File: config.mk
export PLATFORM = ihp-sg13g2
export DESIGN_NAME = video_std_lock_ctrl
export DESIGN_NICKNAME = d
export VERILOG_FILES = /design/src/rtl/video_std_pkg.sv /design/src/rtl/vsync_watchdog.sv /design/src/rtl/video_std_lock_ctrl.sv
export SDC_FILE = /design/constraint.sdc
export NUM_CORES = 1
export LEC_CHECK = 0
export BUFFER_PORTS_ARGS = -buffer_cell sg13g2_buf_2
export CORE_MARGIN = 35
export CORE_UTILIZATION = 50
export CTS_BUF_LIST = sg13g2_buf_16
export DETAILED_ROUTE_END_ITERATION = 7
export PLACE_DENSITY = 0.74
export SYNTH_ARGS = -nofsm -noshare
export SYNTH_HDL_FRONTEND = slang
export SYNTH_HIERARCHICAL = 1
export SYNTH_SLANG_ARGS = --single-unit
File: constraint.sdc
create_clock -name clk_10k -period 1.4 [get_ports clk_10k]
set_clock_uncertainty 0.2 [all_clocks]
set_input_delay 0.35 -clock clk_10k [delete_from_list [all_inputs] [get_ports clk_10k]]
set_output_delay 0.35 -clock clk_10k [all_outputs]
set_load 0.05 [all_outputs]
File: src/rtl/video_std_pkg.sv
// Shared types, force-mode encodings and default thresholds for the video
// standard lock controller.
package video_std_pkg;

  typedef enum logic [1:0] {
    STD_NTSC = 2'd0,
    STD_PAL  = 2'd1,
    STD_BAD  = 2'd2
  } std_t;

  typedef enum logic [1:0] {
    ST_NO_SIG  = 2'd0,
    ST_ACQUIRE = 2'd1,
    ST_LOCKED  = 2'd2
  } state_t;

  localparam logic [1:0] FORCE_AUTO     = 2'b00;
  localparam logic [1:0] FORCE_NTSC     = 2'b01;
  localparam logic [1:0] FORCE_PAL      = 2'b10;
  localparam logic [1:0] FORCE_AUTO_ALT = 2'b11;

  localparam int DEF_CONFIRM_FRAMES = 4;
  localparam int DEF_TIMEOUT_TICKS  = 40;
  localparam int DEF_NTSC_MIN       = 19;
  localparam int DEF_NTSC_MAX       = 23;
  localparam int DEF_PAL_MIN        = 24;
  localparam int DEF_PAL_MAX        = 27;

  // Map a measured frame length onto a standard; windows are inclusive.
  function automatic std_t classify(input logic [4:0] count,
                                    input logic [4:0] ntsc_min,
                                    input logic [4:0] ntsc_max,
                                    input logic [4:0] pal_min,
                                    input logic [4:0] pal_max);
    if (count >= ntsc_min && count <= ntsc_max) return STD_NTSC;
    if (count >= pal_min && count <= pal_max)   return STD_PAL;
    return STD_BAD;
  endfunction

  // Saturating 4-bit increment so frame counters never wrap.
  function automatic logic [3:0] sat_inc4(input logic [3:0] value);
    return (value == 4'hF) ? value : value + 4'd1;
  endfunction

endpackage

File: src/rtl/vsync_watchdog.sv
// Counts prescaler ticks since the last frame measurement and flags the
// cycle in which the count reaches the timeout limit.
module vsync_watchdog
  import video_std_pkg::*;
#(
  parameter int TIMEOUT_TICKS = DEF_TIMEOUT_TICKS
) (
  input  logic clk_10k,
  input  logic rst_n,
  input  logic tick,
  input  logic meas_valid,
  output logic expire
);

  localparam logic [7:0] LIMIT = 8'(TIMEOUT_TICKS);

  logic [7:0] cnt_q;
  logic [7:0] cnt_d;

  // A measurement clears the count even on a tick; otherwise count up and hold at the limit.
  always_comb begin
    cnt_d  = cnt_q;
    expire = 1'b0;
    if (meas_valid) begin
      cnt_d = '0;
    end else if (tick && (cnt_q < LIMIT)) begin
      cnt_d  = cnt_q + 8'd1;
      expire = (cnt_q == (LIMIT - 8'd1));
    end
  end

  // Tick counter register.
  always_ff @(posedge clk_10k or negedge rst_n) begin
    if (!rst_n) cnt_q <= '0;
    else        cnt_q <= cnt_d;
  end

endmodule

File: src/rtl/video_std_lock_ctrl.sv
// Classifies measured frame periods as NTSC/PAL, locks onto a standard after
// enough agreeing frames, drops lock on repeated misses or signal loss, and
// publishes the effective (possibly forced) standard.
module video_std_lock_ctrl
  import video_std_pkg::*;
#(
  parameter int CONFIRM_FRAMES = DEF_CONFIRM_FRAMES,
  parameter int TIMEOUT_TICKS  = DEF_TIMEOUT_TICKS,
  parameter int NTSC_MIN       = DEF_NTSC_MIN,
  parameter int NTSC_MAX       = DEF_NTSC_MAX,
  parameter int PAL_MIN        = DEF_PAL_MIN,
  parameter int PAL_MAX        = DEF_PAL_MAX
) (
  input  logic       clk_10k,
  input  logic       rst_n,
  input  logic       tick,
  input  logic       meas_valid,
  input  logic [4:0] meas_count,
  input  logic [1:0] force_mode,
  output logic       is_pal,
  output logic       is_ntsc,
  output logic       locked,
  output logic       no_signal,
  output logic       std_changed
);

  localparam logic [3:0] CONFIRM = 4'(CONFIRM_FRAMES);
  localparam logic [4:0] N_MIN   = 5'(NTSC_MIN);
  localparam logic [4:0] N_MAX   = 5'(NTSC_MAX);
  localparam logic [4:0] P_MIN   = 5'(PAL_MIN);
  localparam logic [4:0] P_MAX   = 5'(PAL_MAX);

  state_t     state_q, state_d;
  std_t       cand_q, cand_d;
  std_t       lock_std_q, lock_std_d;
  logic [3:0] agree_q, agree_d;
  logic [3:0] miss_q, miss_d;
  logic       eff_pal_q, eff_pal_d;
  logic       std_changed_q, std_changed_d;
  logic       first_q;
  logic       expire;
  std_t       frame_std;
  logic [3:0] agree_inc;
  logic [3:0] miss_inc;

  vsync_watchdog #(
    .TIMEOUT_TICKS(TIMEOUT_TICKS)
  ) u_watchdog (
    .clk_10k   (clk_10k),
    .rst_n     (rst_n),
    .tick      (tick),
    .meas_valid(meas_valid),
    .expire    (expire)
  );

  assign frame_std = classify(meas_count, N_MIN, N_MAX, P_MIN, P_MAX);
  assign agree_inc = sat_inc4(agree_q);
  assign miss_inc  = sat_inc4(miss_q);

  // Lock FSM: a measurement always takes priority over a coincident timeout.
  always_comb begin
    state_d    = state_q;
    cand_d     = cand_q;
    lock_std_d = lock_std_q;
    agree_d    = agree_q;
    miss_d     = miss_q;
    if (meas_valid) begin
      unique case (state_q)
        ST_NO_SIG: begin
          if (frame_std != STD_BAD) begin
            state_d = ST_ACQUIRE;
            cand_d  = frame_std;
            agree_d = 4'd1;
          end
        end
        ST_ACQUIRE: begin
          if (frame_std == cand_q) begin
            agree_d = agree_inc;
            if (agree_inc >= CONFIRM) begin
              state_d    = ST_LOCKED;
              lock_std_d = cand_q;
              miss_d     = '0;
            end
          end else if (frame_std != STD_BAD) begin
            cand_d  = frame_std;
            agree_d = 4'd1;
          end else begin
            agree_d = '0;
          end
        end
        ST_LOCKED: begin
          if (frame_std == lock_std_q) begin
            miss_d = '0;
          end else begin
            miss_d = miss_inc;
            if (miss_inc >= CONFIRM) begin
              state_d = ST_ACQUIRE;
              agree_d = '0;
              miss_d  = '0;
            end
          end
        end
        default: state_d = ST_NO_SIG;
      endcase
    end else if (expire) begin
      state_d = ST_NO_SIG;
      agree_d = '0;
      miss_d  = '0;
    end
  end

  // Effective standard follows the next lock value so lock and output move together.
  always_comb begin
    eff_pal_d = (lock_std_d == STD_PAL);
    if (force_mode == FORCE_NTSC)     eff_pal_d = 1'b0;
    else if (force_mode == FORCE_PAL) eff_pal_d = 1'b1;
    std_changed_d = !first_q && (eff_pal_d != eff_pal_q);
  end

  // State, counters and output registers.
  always_ff @(posedge clk_10k or negedge rst_n) begin
    if (!rst_n) begin
      state_q       <= ST_NO_SIG;
      cand_q        <= STD_NTSC;
      lock_std_q    <= STD_NTSC;
      agree_q       <= '0;
      miss_q        <= '0;
      eff_pal_q     <= 1'b0;
      std_changed_q <= 1'b0;
      first_q       <= 1'b1;
    end else begin
      state_q       <= state_d;
      cand_q        <= cand_d;
      lock_std_q    <= lock_std_d;
      agree_q       <= agree_d;
      miss_q        <= miss_d;
      eff_pal_q     <= eff_pal_d;
      std_changed_q <= std_changed_d;
      first_q       <= 1'b0;
    end
  end

  assign is_pal      = eff_pal_q;
  assign is_ntsc     = !eff_pal_q;
  assign locked      = (state_q == ST_LOCKED);
  assign no_signal   = (state_q == ST_NO_SIG);
  assign std_changed = std_changed_q;

endmodule

[Word level (Yosys, flattened, before mapping)]
Cells that the tools add are included.
Word-level totals
  latch bits: 0
  flip-flop bits (word level): 25
  memories: 0
  word-level logic and storage cells: 97
  memory bits (read-only): 0
  output and inout bits: 5
  bits in writable memories: 0
  input bits: 11
Cells by class
  eq/ne operators: 20
  magnitude comparators: 7
  bitwise operators: 0
  multipliers: 0
  divide/modulo/power cells: 0
  reductions and logical operators: 14
  shift operators: 0
  $add $sub $neg: 3
  multiplexer cells: 44
Operators with widths (number)
  two-way mux 4 bit: 13
  two-way mux 2 bit: 17
  two-way mux 8 bit: 2
  one-hot mux 4 bit (3 select lines): 1
  greater-or-equal comparator 5 bit, second input constant: 2
  less-or-equal comparator 5 bit, second input constant: 2
  inequality test 3 bit, second input constant: 3
  adder 4 x 1 -> 4 bit, second input constant: 2
  adder 8 x 1 -> 8 bit, second input constant: 1
  equality test 4 bit, second input constant: 2
  equality test 8 x 6 -> 1 bit, second input constant: 1
  greater-or-equal comparator 4 x 3 -> 1 bit, second input constant: 2
  < comparator 8 x 6 -> 1 bit, second input constant: 1
  two-way mux 1 bit: 8
  one-hot mux 4 bit (2 select lines): 1
  equality test 2 x 1 -> 1 bit, second input constant: 3
  inequality test 3 x 2 -> 1 bit, second input constant: 2
  one-hot mux 2 bit (3 select lines): 1
  AND reduction 6 bit: 1
  nonzero test 2 bit: 3
  AND reduction 5 bit: 1
  equality test 2 bit: 2
  equality test 2 bit, second input constant: 2
  logical AND 1 bit: 4
  other kinds (9): 11

[Logic depth before layout (Yosys ltp)]
Gate-level depths: netlist (run 1).
  word-level depth: 15
  gate-level depth with buffers: 8

[Hierarchy]
Netlist (run 1), hierarchy kept.
Modules (own cells, without submodules)
  video_std_lock_ctrl: area an instance 1741.8 um^2, cells an instance 119, sequential area each 734.8 um^2, instances 1
  vsync_watchdog: area an instance 678.6 um^2, cells an instance 37, sequential area each 391.9 um^2, instances 1

[Least setup slack after synthesis (run 1)]
No wires, ideal clock.
  path type: in2reg
  start: in meas_valid
  end: reg std_changed_q, in the netlist std_changed
  stages on the path: 7
  setup slack: -0.128 ns
  arrival time: 1.206 ns
  cell sequence: buf_8 nand3b_1 a21o_1 o21ai_1 nand2_1 a221oi_1 mux2_1
Between the ends
  longest elaborated chain between the ends: 6
RTL lines
  start: declaration: line video_std_lock_ctrl.sv:17  | input logic meas_valid,
  two-way mux 2 bit: line video_std_lock_ctrl.sv:67  | if (meas_valid) begin
  equality test 2 x 1 -> 1 bit: line video_std_lock_ctrl.sv:114  | eff_pal_d = (lock_std_d == STD_PAL);
  two-way mux 1 bit: line video_std_lock_ctrl.sv:116  | else if (force_mode == FORCE_PAL) eff_pal_d = 1'b1;
  two-way mux 1 bit: line video_std_lock_ctrl.sv:115  | if (force_mode == FORCE_NTSC) eff_pal_d = 1'b0;
  via eff_pal_d: line video_std_lock_ctrl.sv:38  | logic eff_pal_q, eff_pal_d;
  inequality test 1 bit: line video_std_lock_ctrl.sv:117  | std_changed_d = !first_q && (eff_pal_d != eff_pal_q);
  logical AND 1 bit: line video_std_lock_ctrl.sv:117
  via std_changed_d: line video_std_lock_ctrl.sv:39  | logic std_changed_q, std_changed_d;
  end signal: assignment: line video_std_lock_ctrl.sv:138  | std_changed_q <= std_changed_d;
  end: declaration: line video_std_lock_ctrl.sv:39
The timed path passes the listed nets, and every way through them passes these cells.
A chain may end at the register's enable or synchronous reset.

[Final worst setup path (run 1)]
  start: in meas_count[2]
  end: reg std_changed_q, in the netlist std_changed
Between the ends
  longest elaborated chain between the ends: 15
  elaborated cells between the ends (all ways): 21
  classes of those cells: order compare: 4; eq/ne: 3; mux: 11; reduce/logical: 3
RTL lines
  start: declaration: line video_std_lock_ctrl.sv:18  | input logic [4:0] meas_count,
  greater-or-equal comparator 5 bit or less-or-equal comparator 5 bit (tied branches): line video_std_pkg.sv:36  | if (count >= pal_min && count <= pal_max) return STD_PAL;
  logical AND 1 bit: line video_std_pkg.sv:36
  two-way mux 1 bit (2 in a row): line video_std_pkg.sv:36
  two-way mux 2 bit: line video_std_pkg.sv:37  | return STD_BAD;
  two-way mux 2 bit *: line video_std_pkg.sv:36
  equality test 2 bit *: line video_std_lock_ctrl.sv:77  | if (frame_std == cand_q) begin
  two-way mux 2 bit *: line video_std_lock_ctrl.sv:77
  two-way mux 2 bit *: line video_std_lock_ctrl.sv:68  | unique case (state_q)
  two-way mux 2 bit *: line video_std_lock_ctrl.sv:67
  equality test 2 x 1 -> 1 bit *: line video_std_lock_ctrl.sv:114
  two-way mux 1 bit *: line video_std_lock_ctrl.sv:116
  two-way mux 1 bit *: line video_std_lock_ctrl.sv:115
  via eff_pal_d: line video_std_lock_ctrl.sv:38
  inequality test 1 bit *: line video_std_lock_ctrl.sv:117
  logical AND 1 bit *: line video_std_lock_ctrl.sv:117
  via std_changed_d: line video_std_lock_ctrl.sv:39
The timed path passes the listed nets; every way through them passes the cells marked *. The select of a mux whose other input is x is not followed.

==> results.md, run 1 <==
| Step | Result | This run |
| --- | --- | --- |
| drt | Wire per inst | 23.80 um |
| floorplanning | Floorplan die area | 0.01948 mm2 |
| setup path | Crit path largest cell delay | 0.20 ns |
| power | Pwr Density | 601.4 mW/mm2 |
| cells and area | Final standard cell count with taps included and fillers excluded | 228 |
| power | Switching portion of total power | 0.2007 |
| placed design | Total half-perimeter wirelength after legalization and detailed placement | 4109 um |
| setup path | Critical path buffers and inverters | 3 |
| placed design | Dpl ws | -0.2731 ns |
| run status | Result of the run | complete, but fails checks |
| power | Share of power burned in combinational logic | 0.162 |
| setup path | WP data required | 1.22 ns |
| clock tree | Worst skew pair latency | 0.14 ns |
| synthesis | Mean post-synth cell area | 15.52 um2 |
| placed design | IO buf count | 15 |
| synthesis | Post-Synthesis Net Count | 167 |
| floorplanning | Number of well taps | 0 |
| drt | Final routed wirelength across all metal layers | 5427 um |
| grt | Number of global-route vias before repair | 1,349 |
| setup path | Setup crit start kind | primary input |
| grt | Number of antenna violations at the first check in global routing | 0 |
| setup path | Endpoint kind of the worst setup timing path | flip-flop |
| clock tree | H-Tree Depth | 2 |
| floorplanning | Die H | 139.6 um |
| clock tree | Max clock buf depth | 2 |
| synthesis | Sequential cell area fraction in the yosys report | 0.4655 |
| sta | Final Slew Violations | 0 |
| min path | Min-delay worst type | flip-flop to flip-flop |
| setup path | Critical Path Fanout Max | 3 |
| synthesis | Cell count after synthesis | 156 |
| setup path | WP data arrival | 1.32 ns |
| sta | RSZ-0062 raised after global routing | true |
| drt | Vias | 1,400 |
| cells and area | ANT cells | 0 |
| run status | Failing checks | negative setup slack |
| cells and area | Share of final-layout standard cells stronger than drive strength 1 | 0.2456 |
| drt | Average vias per placed instance | 6.140 |
| grt | Global-route wire length before repair | 8114 um |
| sta | Relative slew slack | 0.9144 |
| sta | Pins over their fanout limit | 0 |
| clock tree | Clk sinks | 23 |
| clock tree | Clock-pin slew of the registers on the worst-case setup and hold paths | 0.02 ns |
| power | Worst vdd ir | 5180 uV |
| grt | Pin count of the biggest net entering global routing | 9 |
| clock tree | Root buf cell | buf_16 |
| sta | Share of the cycle needed by the critical path after routing | 1.072 |
| clock tree | Total clock buffers created by CTS | 5 |
| job | Max-capacitance violation count | 0 |
| placed design | Routability cong. | 0.4802 |
| clock tree | Clock tree from TritonCTS | built |
| sta | Final setup violating endpoints | 12 |
| sta | Worst-Margin Slew | 0.2145 ns |
| drt | First-pass detailed-route iteration total | 4 |
| setup path | Family with the most delay on the worst path | compound AO/OA/AOI/OAI gates |
| power | Net switching power | 409.1 uW |
| cells and area | Relative area change from synthesis to final layout | 40.03% |
| synthesis | Post-synthesis instance area | 0.002420 mm2 |
| synthesis | Synthesis-stage register bit count | 23 |
| setup path | R2r setup slk | -0.04 ns |
| setup path | Critical path class | primary input to flip-flop |
| cells and area | Number of fill cells in the layout | 187 |
| sta | Clock period minus final worst setup slack | 1.501 ns |
| drt | DRC violation count after routing | 0 |
| sta | Count of final hold-check violations | 0 |
| grt | Global-route usage over all layers | 0.03676 |
| placed design | Placed Cells incl. Taps | 212 |
| synthesis | Prevailing post-synth register cell | dfrbpq_1 |
| setup path | CP max-delay cell | a221oi_1 |
| synthesis | Yosys warns | 4 |
| power | Clock power share | 0.353 |
| floorplanning | Initial core utilization | 0.5449 |
| grt | Grt ovf | 0 |
| synthesis | Number of distinct library cells after synthesis | 26 |
| floorplanning | Std-Cell Core Area | 0.004442 mm2 |
| setup path | List of cells traversed by the critical path | buf_16 -> buf_1 -> buf_1 -> a21oi_2 -> nor2b_2 -> o21ai_1 -> a21oi_2 -> a221oi_1 -> mux2_1 |
| cells and area | Number of nets in the layout | 240 |
| clock tree | Hold-fix buffers, CTS | 0 |
| drt | Detail Route Antenna Nets | 0 |
| floorplanning | Cell Rows | 17 |
| drt | DRT iter0 DRCs | 111 |
| power | Portion of total power attributed to sequential cells | 0.485 |
| floorplanning | DIE WIDTH | 139.6 um |
| sta | Post-route setup slack | -0.1009 ns |
| power | Lkg Pwr | 94.44 nW |
| sta | Highest achievable clock rate | 666.3 MHz |
| power | Internal power summed over all cells | 1.629 mW |
| floorplanning | Ports | 16 |
final timing paths:
check / start / end / depth (start not counted)
hold / removal: u_watchdog/cnt_q[7] / u_watchdog/cnt_q[7] / 1
max in group asynchronous: rst_n / state_q[1] / 2
min in group asynchronous: rst_n / cand_q[0] / 1
setup / recovery: meas_count[2] / std_changed / 9
setup reg to reg: u_watchdog/cnt_q[5] / agree_q[2] / 8
hold reg to reg: u_watchdog/cnt_q[7] / u_watchdog/cnt_q[7] / 1
sequential cells by signal, indices dropped and copies added, names as in the netlist:
name	cells
state_q	2
miss_q	2
is_pal	1
std_changed	1
first_q	1
u_watchdog/cnt_q	8
cand_q	2
lock_std_q	2
agree_q	4
synth_stat cells, drive strengths merged, types with 4 or more instances:
master / instances / share of area
a21o: 4 / 0.021
a21oi: 19 / 0.073
and3: 4 / 0.021
dfrbpq: 23 / 0.47
inv: 8 / 0.018
mux2: 4 / 0.030
nand2: 17 / 0.051
nand2b: 8 / 0.030
nand3: 5 / 0.019
nor2: 13 / 0.039
nor2b: 10 / 0.039
o21ai: 12 / 0.045
or3: 5 / 0.026
xor2: 4 / 0.024
cells in the final DEF, fill, tap and decap left out, types with 2 or more instances in the layout:
master	n
buf_4	2
o21ai_1	12
nand2_1	15
inv_1	9
a21oi_2	11
nor2b_1	6
a21oi_1	8
and2_1	2
buf_8	2
nand3b_1	2
xor2_1	4
nand3_1	5
nor2_2	3
dfrbpq_1	23
buf_2	19
a221oi_1	2
nand2_2	2
or3_1	5
nor4_2	2
nand4_1	3
mux2_1	4
buf_1	42
a21o_1	3
buf_16	7
nor2_1	10
nand2b_1	8
xnor2_1	2
and3_1	3
nor2b_2	4
nor3_1	2
worst register-to-register path, stage by stage, from the launching register on:
cell and delay, ns:
dfrbpq_1 0.19, inv_1 0.06, nor4_2 0.16, and3_1 0.18
nor2b_2 0.13, a21o_2 0.11, and4_1 0.15, a21oi_2 0.07
a21oi_2 0.07
metal layers:
layer   global-route usage  wire [um]
Metal2             0.08844       2896
Metal3             0.06059       2324
Metal4           0.0009070        206
Metal5                   0          0
layout make-up:
class	instances	area, um2	area share
Inverter	8	43.55	0.01285
Clock buffer	5	226.8	0.06692
Tie cell	1	7.258	0.002141
Sequential cell	23	1127	0.3324
Clock inverter	1	5.443	0.001606
Multi-Input combinational cell	123	1335	0.3940
Timing Repair Buffer	67	644.1	0.1900
what timing repair did:
item	CTS	global route
pin swaps	18	9
setup buffers	8	3
gates resized for setup	19	10
setup endpoints to repair	11	13
cloned	0	0
per-stage QoR:
stage / utilization / setup TNS (ns) / power (mW) / hold slack, ns / instance area (um2)
2_1_floorplan: - / -0.3380 / 1.159 / 0.06342 / 2460
3_3_place_gp: 0.6479 / -1.892 / 1.260 / 0.08903 / 2878
3_5_place_dp: 0.6479 / -2.614 / 1.275 / 0.08785 / 2878
4_1_cts: 0.7410 / -0.3173 / 2.027 / 0.09295 / 3291
5_1_grt: 0.7631 / -1.432 / 2.096 / 0.1120 / 3389
6_report: 0.7631 / -0.8317 / 2.038 / 0.09016 / 3389
power by group through the flow:
stage | logic, mW | clock network (mW) | registers (mW)
floorplan | 0.148 | 0 | 1.01
global placement | 0.270 | 0 | 0.991
detailed placement | 0.281 | 0 | 0.993
CTS | 0.313 | 0.728 | 0.987
global route | 0.354 | 0.751 | 0.991
finish | 0.330 | 0.720 | 0.988
cell families after synthesis:
| family | count (synthesis) | share of synthesized area |
|---|---|---|
| compound gates | 37 | 0.1514 |
| flops | 23 | 0.4655 |
| simple gates | 76 | 0.2864 |
| mux | 4 | 0.02999 |
| buf+inv | 9 | 0.02774 |
| xor+xnor | 6 | 0.03598 |
| other cells | 1 | 0.002999 |
No activity file was read; power rests on OpenSTA's default activity.
==> run 2, diff against run 1 <==
--- a/config.mk
+++ b/config.mk
@@ -11,6 +11,7 @@
 export CTS_BUF_LIST = sg13g2_buf_16
 export DETAILED_ROUTE_END_ITERATION = 7
 export PLACE_DENSITY = 0.74
+export SKIP_CTS_REPAIR_TIMING = 1
 export SYNTH_ARGS = -nofsm -noshare
 export SYNTH_HDL_FRONTEND = slang
 export SYNTH_HIERARCHICAL = 1
==> run 2 against run 1 <==
Against the previous run: the flow still finishes with violations (negative setup slack); final area fell by 1.1%; via count fell by 0.64%; cell count fell by 1.3%; die area did not move; non-clock buffer count fell by 3; total power barely moved; first-iteration DRC count fell by 30%; critical path depth fell by 1; critical path type unchanged; largest cell class unchanged.
==> results.md, run 2 (same netlist as run 1, synthesis figures left out) <==
| Step | Result | This run |
| --- | --- | --- |
| run status | Result of the run | complete, but fails checks |
| run status | Failing checks | negative setup slack |
| power | Pwr Density | 607.7 mW/mm2 |
| floorplanning | Number of well taps | 0 |
| floorplanning | Std-Cell Core Area | 0.004442 mm2 |
| placed design | IO buf count | 15 |
| grt | Global-route usage over all layers | 0.03505 |
| grt | Global-route wire length before repair | 7761 um |
| sta | Post-route setup slack | -0.1138 ns |
| placed design | Routability cong. | 0.4802 |
| setup path | Endpoint kind of the worst setup timing path | flip-flop |
| placed design | Total half-perimeter wirelength after legalization and detailed placement | 4109 um |
| setup path | WP data required | 1.22 ns |
| job | Max-capacitance violation count | 0 |
| drt | Wire per inst | 24.07 um |
| sta | Share of the cycle needed by the critical path after routing | 1.081 |
| setup path | CP max-delay cell | mux2_1 |
| clock tree | Max clock buf depth | 2 |
| setup path | Crit path largest cell delay | 0.20 ns |
| drt | First-pass detailed-route iteration total | 4 |
| floorplanning | Cell Rows | 17 |
| setup path | Critical Path Fanout Max | 3 |
| cells and area | Relative area change from synthesis to final layout | 38.53% |
| cells and area | Registers with the most flip-flops | u_watchdog/cnt_q x8, agree_q x4 |
| drt | Vias | 1,391 |
| grt | Grt ovf | 0 |
| cells and area | Area used by multi-input combinational logic | 0.001337 mm2 |
| placed design | Placed Area | 0.002878 mm2 |
| clock tree | Clock-pin slew of the registers on the worst-case setup and hold paths | 0.02 ns |
| drt | Routed length on Metal2 | 2893 um |
| setup path | List of cells traversed by the critical path | buf_16 -> nand3b_1 -> nand2b_1 -> o21ai_1 -> buf_1 -> nor2_1 -> a221oi_1 -> mux2_1 |
| grt | Number of antenna violations at the first check in global routing | 0 |
| setup path | Family with the most delay on the worst path | simple AND/OR/NAND/NOR gates |
| sta | Pins over their fanout limit | 0 |
| cells and area | Largest register FFs | 8 |
| sta | Clock period minus final worst setup slack | 1.514 ns |
| cells and area | Combined flip-flop and latch cell area | 0.001127 mm2 |
| power | Worst vdd ir | 5143 uV |
| placed design | Dpl ws | -0.2731 ns |
| sta | Count of final hold-check violations | 0 |
| cells and area | Number of fill cells in the layout | 193 |
| setup path | Setup crit start kind | primary input |
| cells and area | Register with the highest flop count | u_watchdog/cnt_q |
| sta | Final Slew Violations | 0 |
| sta | Highest achievable clock rate | 660.6 MHz |
| clock tree | Total clock buffers created by CTS | 5 |
| power | Internal power summed over all cells | 1.627 mW |
| min path | Min-delay worst type | flip-flop to flip-flop |
| drt | Metal3 routed wirelength | 2339 um |
| power | Portion of total power attributed to sequential cells | 0.485 |
| clock tree | Root buf cell | buf_16 |
| setup path | WP data arrival | 1.33 ns |
| cells and area | Final standard cell area without fillers | 0.003353 mm2 |
| drt | DRC violation count after routing | 0 |
| clock tree | Clk sinks | 23 |
| sta | RSZ-0062 raised after global routing | true |
| power | Power Total | 2.038 mW |
| grt | Pin count of the biggest net entering global routing | 9 |
| floorplanning | Die H | 139.6 um |
| drt | Average vias per placed instance | 6.182 |
| drt | DRT iter0 DRCs | 78 |
| cells and area | Share of final-layout standard cells stronger than drive strength 1 | 0.2489 |
| setup path | Critical path class | primary input to flip-flop |
| floorplanning | DIE WIDTH | 139.6 um |
| clock tree | Worst skew pair latency | 0.14 ns |
| drt | Detail Route Antenna Nets | 0 |
| power | Share of power burned in combinational logic | 0.161 |
| cells and area | Most common cell after layout, fill and taps aside | buf_1 |
| drt | Final routed wirelength across all metal layers | 5415 um |
| power | Lkg Pwr | 95.62 nW |
| floorplanning | Initial core utilization | 0.5449 |
| cells and area | Finished Core Util | 0.7549 |
| clock tree | Clock tree from TritonCTS | built |
| floorplanning | Floorplan die area | 0.01948 mm2 |
| power | Switching portion of total power | 0.2015 |
| cells and area | Most frequent cells in the layout | buf_1, dfrbpq_1, buf_2 |
| floorplanning | Ports | 16 |
| drt | Metal4 routed WL | 182 um |
| setup path | Critical path buffers and inverters | 2 |
| power | Clock power share | 0.354 |
| cells and area | Number of nets in the layout | 237 |
| grt | Number of global-route vias before repair | 1,326 |
| sta | Worst-Margin Slew | 0.2122 ns |
| power | Net switching power | 410.6 uW |
| clock tree | H-Tree Depth | 2 |
| sta | Hold slack final | 0.09129 ns |
| cells and area | ANT cells | 0 |
| sta | Final setup violating endpoints | 12 |
| sta | Relative slew slack | 0.9154 |
run 2: changes by cell type in the layout (fill, tap and decap cells not counted):
cell     change
buf_1        -2
a21oi_1      +1
a21oi_2      -1
buf_8        -1
nand2_1      -1
nand2_2      +1
nor2_1       -1
nor2_2       +1
run 2: worst register-to-register path, stage delays in order (launching register included):
cell and delay (ns):
dfrbpq_1 0.19, inv_1 0.06, nor4_2 0.15, and3_1 0.18
nor2b_2 0.13, a21o_2 0.11, and4_1 0.15, a21oi_2 0.07
a21oi_2 0.07
run 2: cell type report:
| cell class | instances | share of cell area |
|---|---|---|
| multi-input combinational | 123 | 0.3988 |
| sequential | 23 | 0.3360 |
| timing repair buffer | 64 | 0.1807 |
| clock buffer | 5 | 0.06764 |
| inverter | 8 | 0.01299 |
| tie | 1 | 0.002165 |
| clock inverter | 1 | 0.001623 |
run 2: stage by stage:
step / setup TNS, ns / cells
after floorplan: -0.3380 / 156
after global placement: -1.892 / 212
after detailed placement: -2.614 / 212
after CTS: -0.9334 / 218
after global routing: -1.141 / 225
final: -0.5921 / 225
run 2: metal layers:
| layer | track usage | share of wire |
|---|---|---|
| Metal2 | 0.08095 | 0.53 |
| Metal3 | 0.06041 | 0.43 |
| Metal4 | 0.0009070 | 0.034 |
| Metal5 | 0 | 0 |
run 2: worst paths after layout:
check	end	cells after the start	start	slack, ns
min reg2reg	u_watchdog/cnt_q[7]	1	u_watchdog/cnt_q[7]	0.09
max reg2reg	agree_q[2]	8	u_watchdog/cnt_q[5]	-0.04
max in group asynchronous	state_q[1]	2	rst_n	0.52
min	u_watchdog/cnt_q[7]	1	u_watchdog/cnt_q[7]	0.09
max	std_changed	8	meas_count[2]	-0.11
min in group asynchronous	cand_q[0]	1	rst_n	0.27
run 2: power groups by stage:
stage | Combinational (mW) | Clock [mW] | Sequential [mW]
final | 0.328 | 0.721 | 0.989
after global routing | 0.351 | 0.751 | 0.991
after CTS | 0.286 | 0.728 | 0.986
after detailed placement | 0.281 | 0 | 0.993
after global placement | 0.270 | 0 | 0.991
after floorplan | 0.148 | 0 | 1.01
==> run 3, diff against run 2 <==
--- a/config.mk
+++ b/config.mk
@@ -11,6 +11,7 @@
 export CTS_BUF_LIST = sg13g2_buf_16
 export DETAILED_ROUTE_END_ITERATION = 7
 export PLACE_DENSITY = 0.74
+export REMOVE_ABC_BUFFERS = 1
 export SKIP_CTS_REPAIR_TIMING = 1
 export SYNTH_ARGS = -nofsm -noshare
 export SYNTH_HDL_FRONTEND = slang
==> run 3 against run 2 <==
Against the previous run: global-route usage about the same; the run still ends with negative setup slack unresolved; final area down 3.0%; flip-flop and latch count unchanged; largest power group unchanged; total power down 1.0%; critical path type unchanged.
==> results.md, run 3 (same netlist as run 1, synthesis figures left out) <==
| Step | Result | This run |
| --- | --- | --- |
| floorplanning | Die H | 139.6 um |
| cells and area | Most frequent cells in the layout | buf_1, dfrbpq_1, buf_2 |
| cells and area | Largest register FFs | 8 |
| sta | Pins over their fanout limit | 0 |
| cells and area | Register with the highest flop count | u_watchdog/cnt_q |
| grt | Number of antenna violations at the first check in global routing | 0 |
| floorplanning | Cell Rows | 17 |
| clock tree | Clk sinks | 23 |
| setup path | Critical path class | primary input to flip-flop |
| sta | Clock period minus final worst setup slack | 1.449 ns |
| sta | Setup total negative slack | -0.1358 ns |
| drt | Vias | 1,334 |
| clock tree | Worst skew pair latency | 0.14 ns |
| placed design | IO buf count | 15 |
| floorplanning | DIE WIDTH | 139.6 um |
| sta | Post-route setup slack | -0.04946 ns |
| sta | Worst-Margin Slew | 0.2151 ns |
| drt | First-pass detailed-route iteration total | 4 |
| grt | Grt ovf | 0 |
| floorplanning | Number of well taps | 0 |
| drt | Average vias per placed instance | 6.036 |
| floorplanning | Ports | 16 |
| drt | Final routed wirelength across all metal layers | 5066 um |
| grt | Global-route usage over all layers | 0.03485 |
| cells and area | Most common cell after layout, fill and taps aside | buf_1 |
| setup path | Worst reg2reg startpoint | state_q[1] |
| drt | Wire per inst | 22.92 um |
| power | Power Total | 2.017 mW |
| placed design | Total half-perimeter wirelength after legalization and detailed placement | 3841 um |
| min path | Min-delay worst type | flip-flop to flip-flop |
| sta | Count of final hold-check violations | 0 |
| cells and area | Final standard cell count with taps included and fillers excluded | 221 |
| sta | RSZ-0062 raised after global routing | true |
| power | Worst vdd ir | 3139 uV |
| sta | Final setup violating endpoints | 5 |
| cells and area | Registers with the most flip-flops | u_watchdog/cnt_q x8, agree_q x4 |
| drt | DRT iter0 DRCs | 92 |
| floorplanning | Initial core utilization | 0.5449 |
| sta | Share of the cycle needed by the critical path after routing | 1.035 |
| setup path | R2r setup slk | 0.01 ns |
| power | Lkg Pwr | 97.40 nW |
| clock tree | Clock-pin slew of the registers on the worst-case setup and hold paths | 0.02 ns |
| sta | Relative slew slack | 0.9142 |
| placed design | Routability cong. | 0.4624 |
| clock tree | H-Tree Depth | 2 |
| sta | Final Slew Violations | 0 |
| setup path | WP data arrival | 1.27 ns |
| placed design | Dpl ws | -0.2319 ns |
| setup path | Endpoint kind of the worst setup timing path | flip-flop |
| power | Pwr Density | 620.2 mW/mm2 |
| cells and area | Finished Core Util | 0.7320 |
| sta | Hold slack final | 0.08275 ns |
| run status | Failing checks | negative setup slack |
| setup path | Worst r2r path cells | 6 |
| drt | Metal3 routed wirelength | 2022 um |
| drt | Metal4 routed WL | 130 um |
| grt | Pin count of the biggest net entering global routing | 9 |
| setup path | WP data required | 1.22 ns |
| clock tree | Max clock buf depth | 2 |
| cells and area | Relative area change from synthesis to final layout | 34.33% |
| drt | DRC violation count after routing | 0 |
| placed design | Placed Cells incl. Taps | 210 |
| clock tree | Clock tree from TritonCTS | built |
| cells and area | ANT cells | 0 |
| drt | Detail Route Antenna Nets | 0 |
| setup path | Critical Path Start | meas_valid |
| cells and area | Number of nets in the layout | 233 |
| cells and area | Final standard cell area without fillers | 0.003251 mm2 |
| run status | Result of the run | complete, but fails checks |
| grt | Number of global-route vias before repair | 1,260 |
| setup path | Critical Path Fanout Max | 4 |
| cells and area | Share of final-layout standard cells stronger than drive strength 1 | 0.2217 |
| grt | Global-route wire length before repair | 7675 um |
| setup path | Worst Setup EP | std_changed |
| drt | Routed length on Metal2 | 2913 um |
| cells and area | Number of fill cells in the layout | 207 |
| job | Max-capacitance violation count | 0 |
| sta | Highest achievable clock rate | 689.9 MHz |
| clock tree | Root buf cell | buf_16 |
| floorplanning | Floorplan die area | 0.01948 mm2 |
| setup path | Setup crit start kind | primary input |
| clock tree | Total clock buffers created by CTS | 5 |
| setup path | Reg-to-Reg End | std_changed |
| placed design | Placed Area | 0.002827 mm2 |
| floorplanning | Std-Cell Core Area | 0.004442 mm2 |
==> run 3: how the worst min path moves through the flow <==
stage                         from             endpoint  slack (ns)  cells past startpoint
2_1_floorplan  u_watchdog/cnt_q[7]  u_watchdog/cnt_q[7]        0.06                      1
3_5_place_dp   u_watchdog/cnt_q[7]  u_watchdog/cnt_q[7]        0.08                      1
4_1_cts        u_watchdog/cnt_q[7]  u_watchdog/cnt_q[7]        0.09                      1
6_report       u_watchdog/cnt_q[7]  u_watchdog/cnt_q[7]        0.08                      1
5_1_grt        u_watchdog/cnt_q[7]  u_watchdog/cnt_q[7]         0.1                      1
3_3_place_gp   u_watchdog/cnt_q[7]  u_watchdog/cnt_q[7]        0.08                      1
==> run 3: critical path, stage by stage <==
cell and delay (ns):
buf_8 0.05, nand3b_1 0.11, a21o_1 0.16, o21ai_1 0.13, nand2_1 0.08, a221oi_1 0.20
mux2_1 0.20
==> run 3: per-layer routing <==
layer,vias up,share of wire,global-route usage
Metal4,0,0.026,0
Metal1,694,-,-
Metal2,609,0.58,0.09161
Metal5,-,0,0
Metal3,31,0.40,0.05196
==> run 3: area by class of cell <==
| cell class | count | area, um2 | area share |
|---|---|---|---|
| Multi-Input combinational cell | 123 | 1303 | 0.4007 |
| Sequential cell | 23 | 1127 | 0.3465 |
| Timing Repair Buffer | 60 | 537.1 | 0.1652 |
| Clock buffer | 5 | 226.8 | 0.06975 |
| Inverter | 8 | 45.36 | 0.01395 |
| Tie cell | 1 | 7.258 | 0.002232 |
| Clock inverter | 1 | 5.443 | 0.001674 |
==> run 3: report_power, final <==
part | switching [mW] | internal, mW
Clock | 0.202 | 0.522
Sequential | 0.0236 | 0.964
Combinational | 0.176 | 0.130
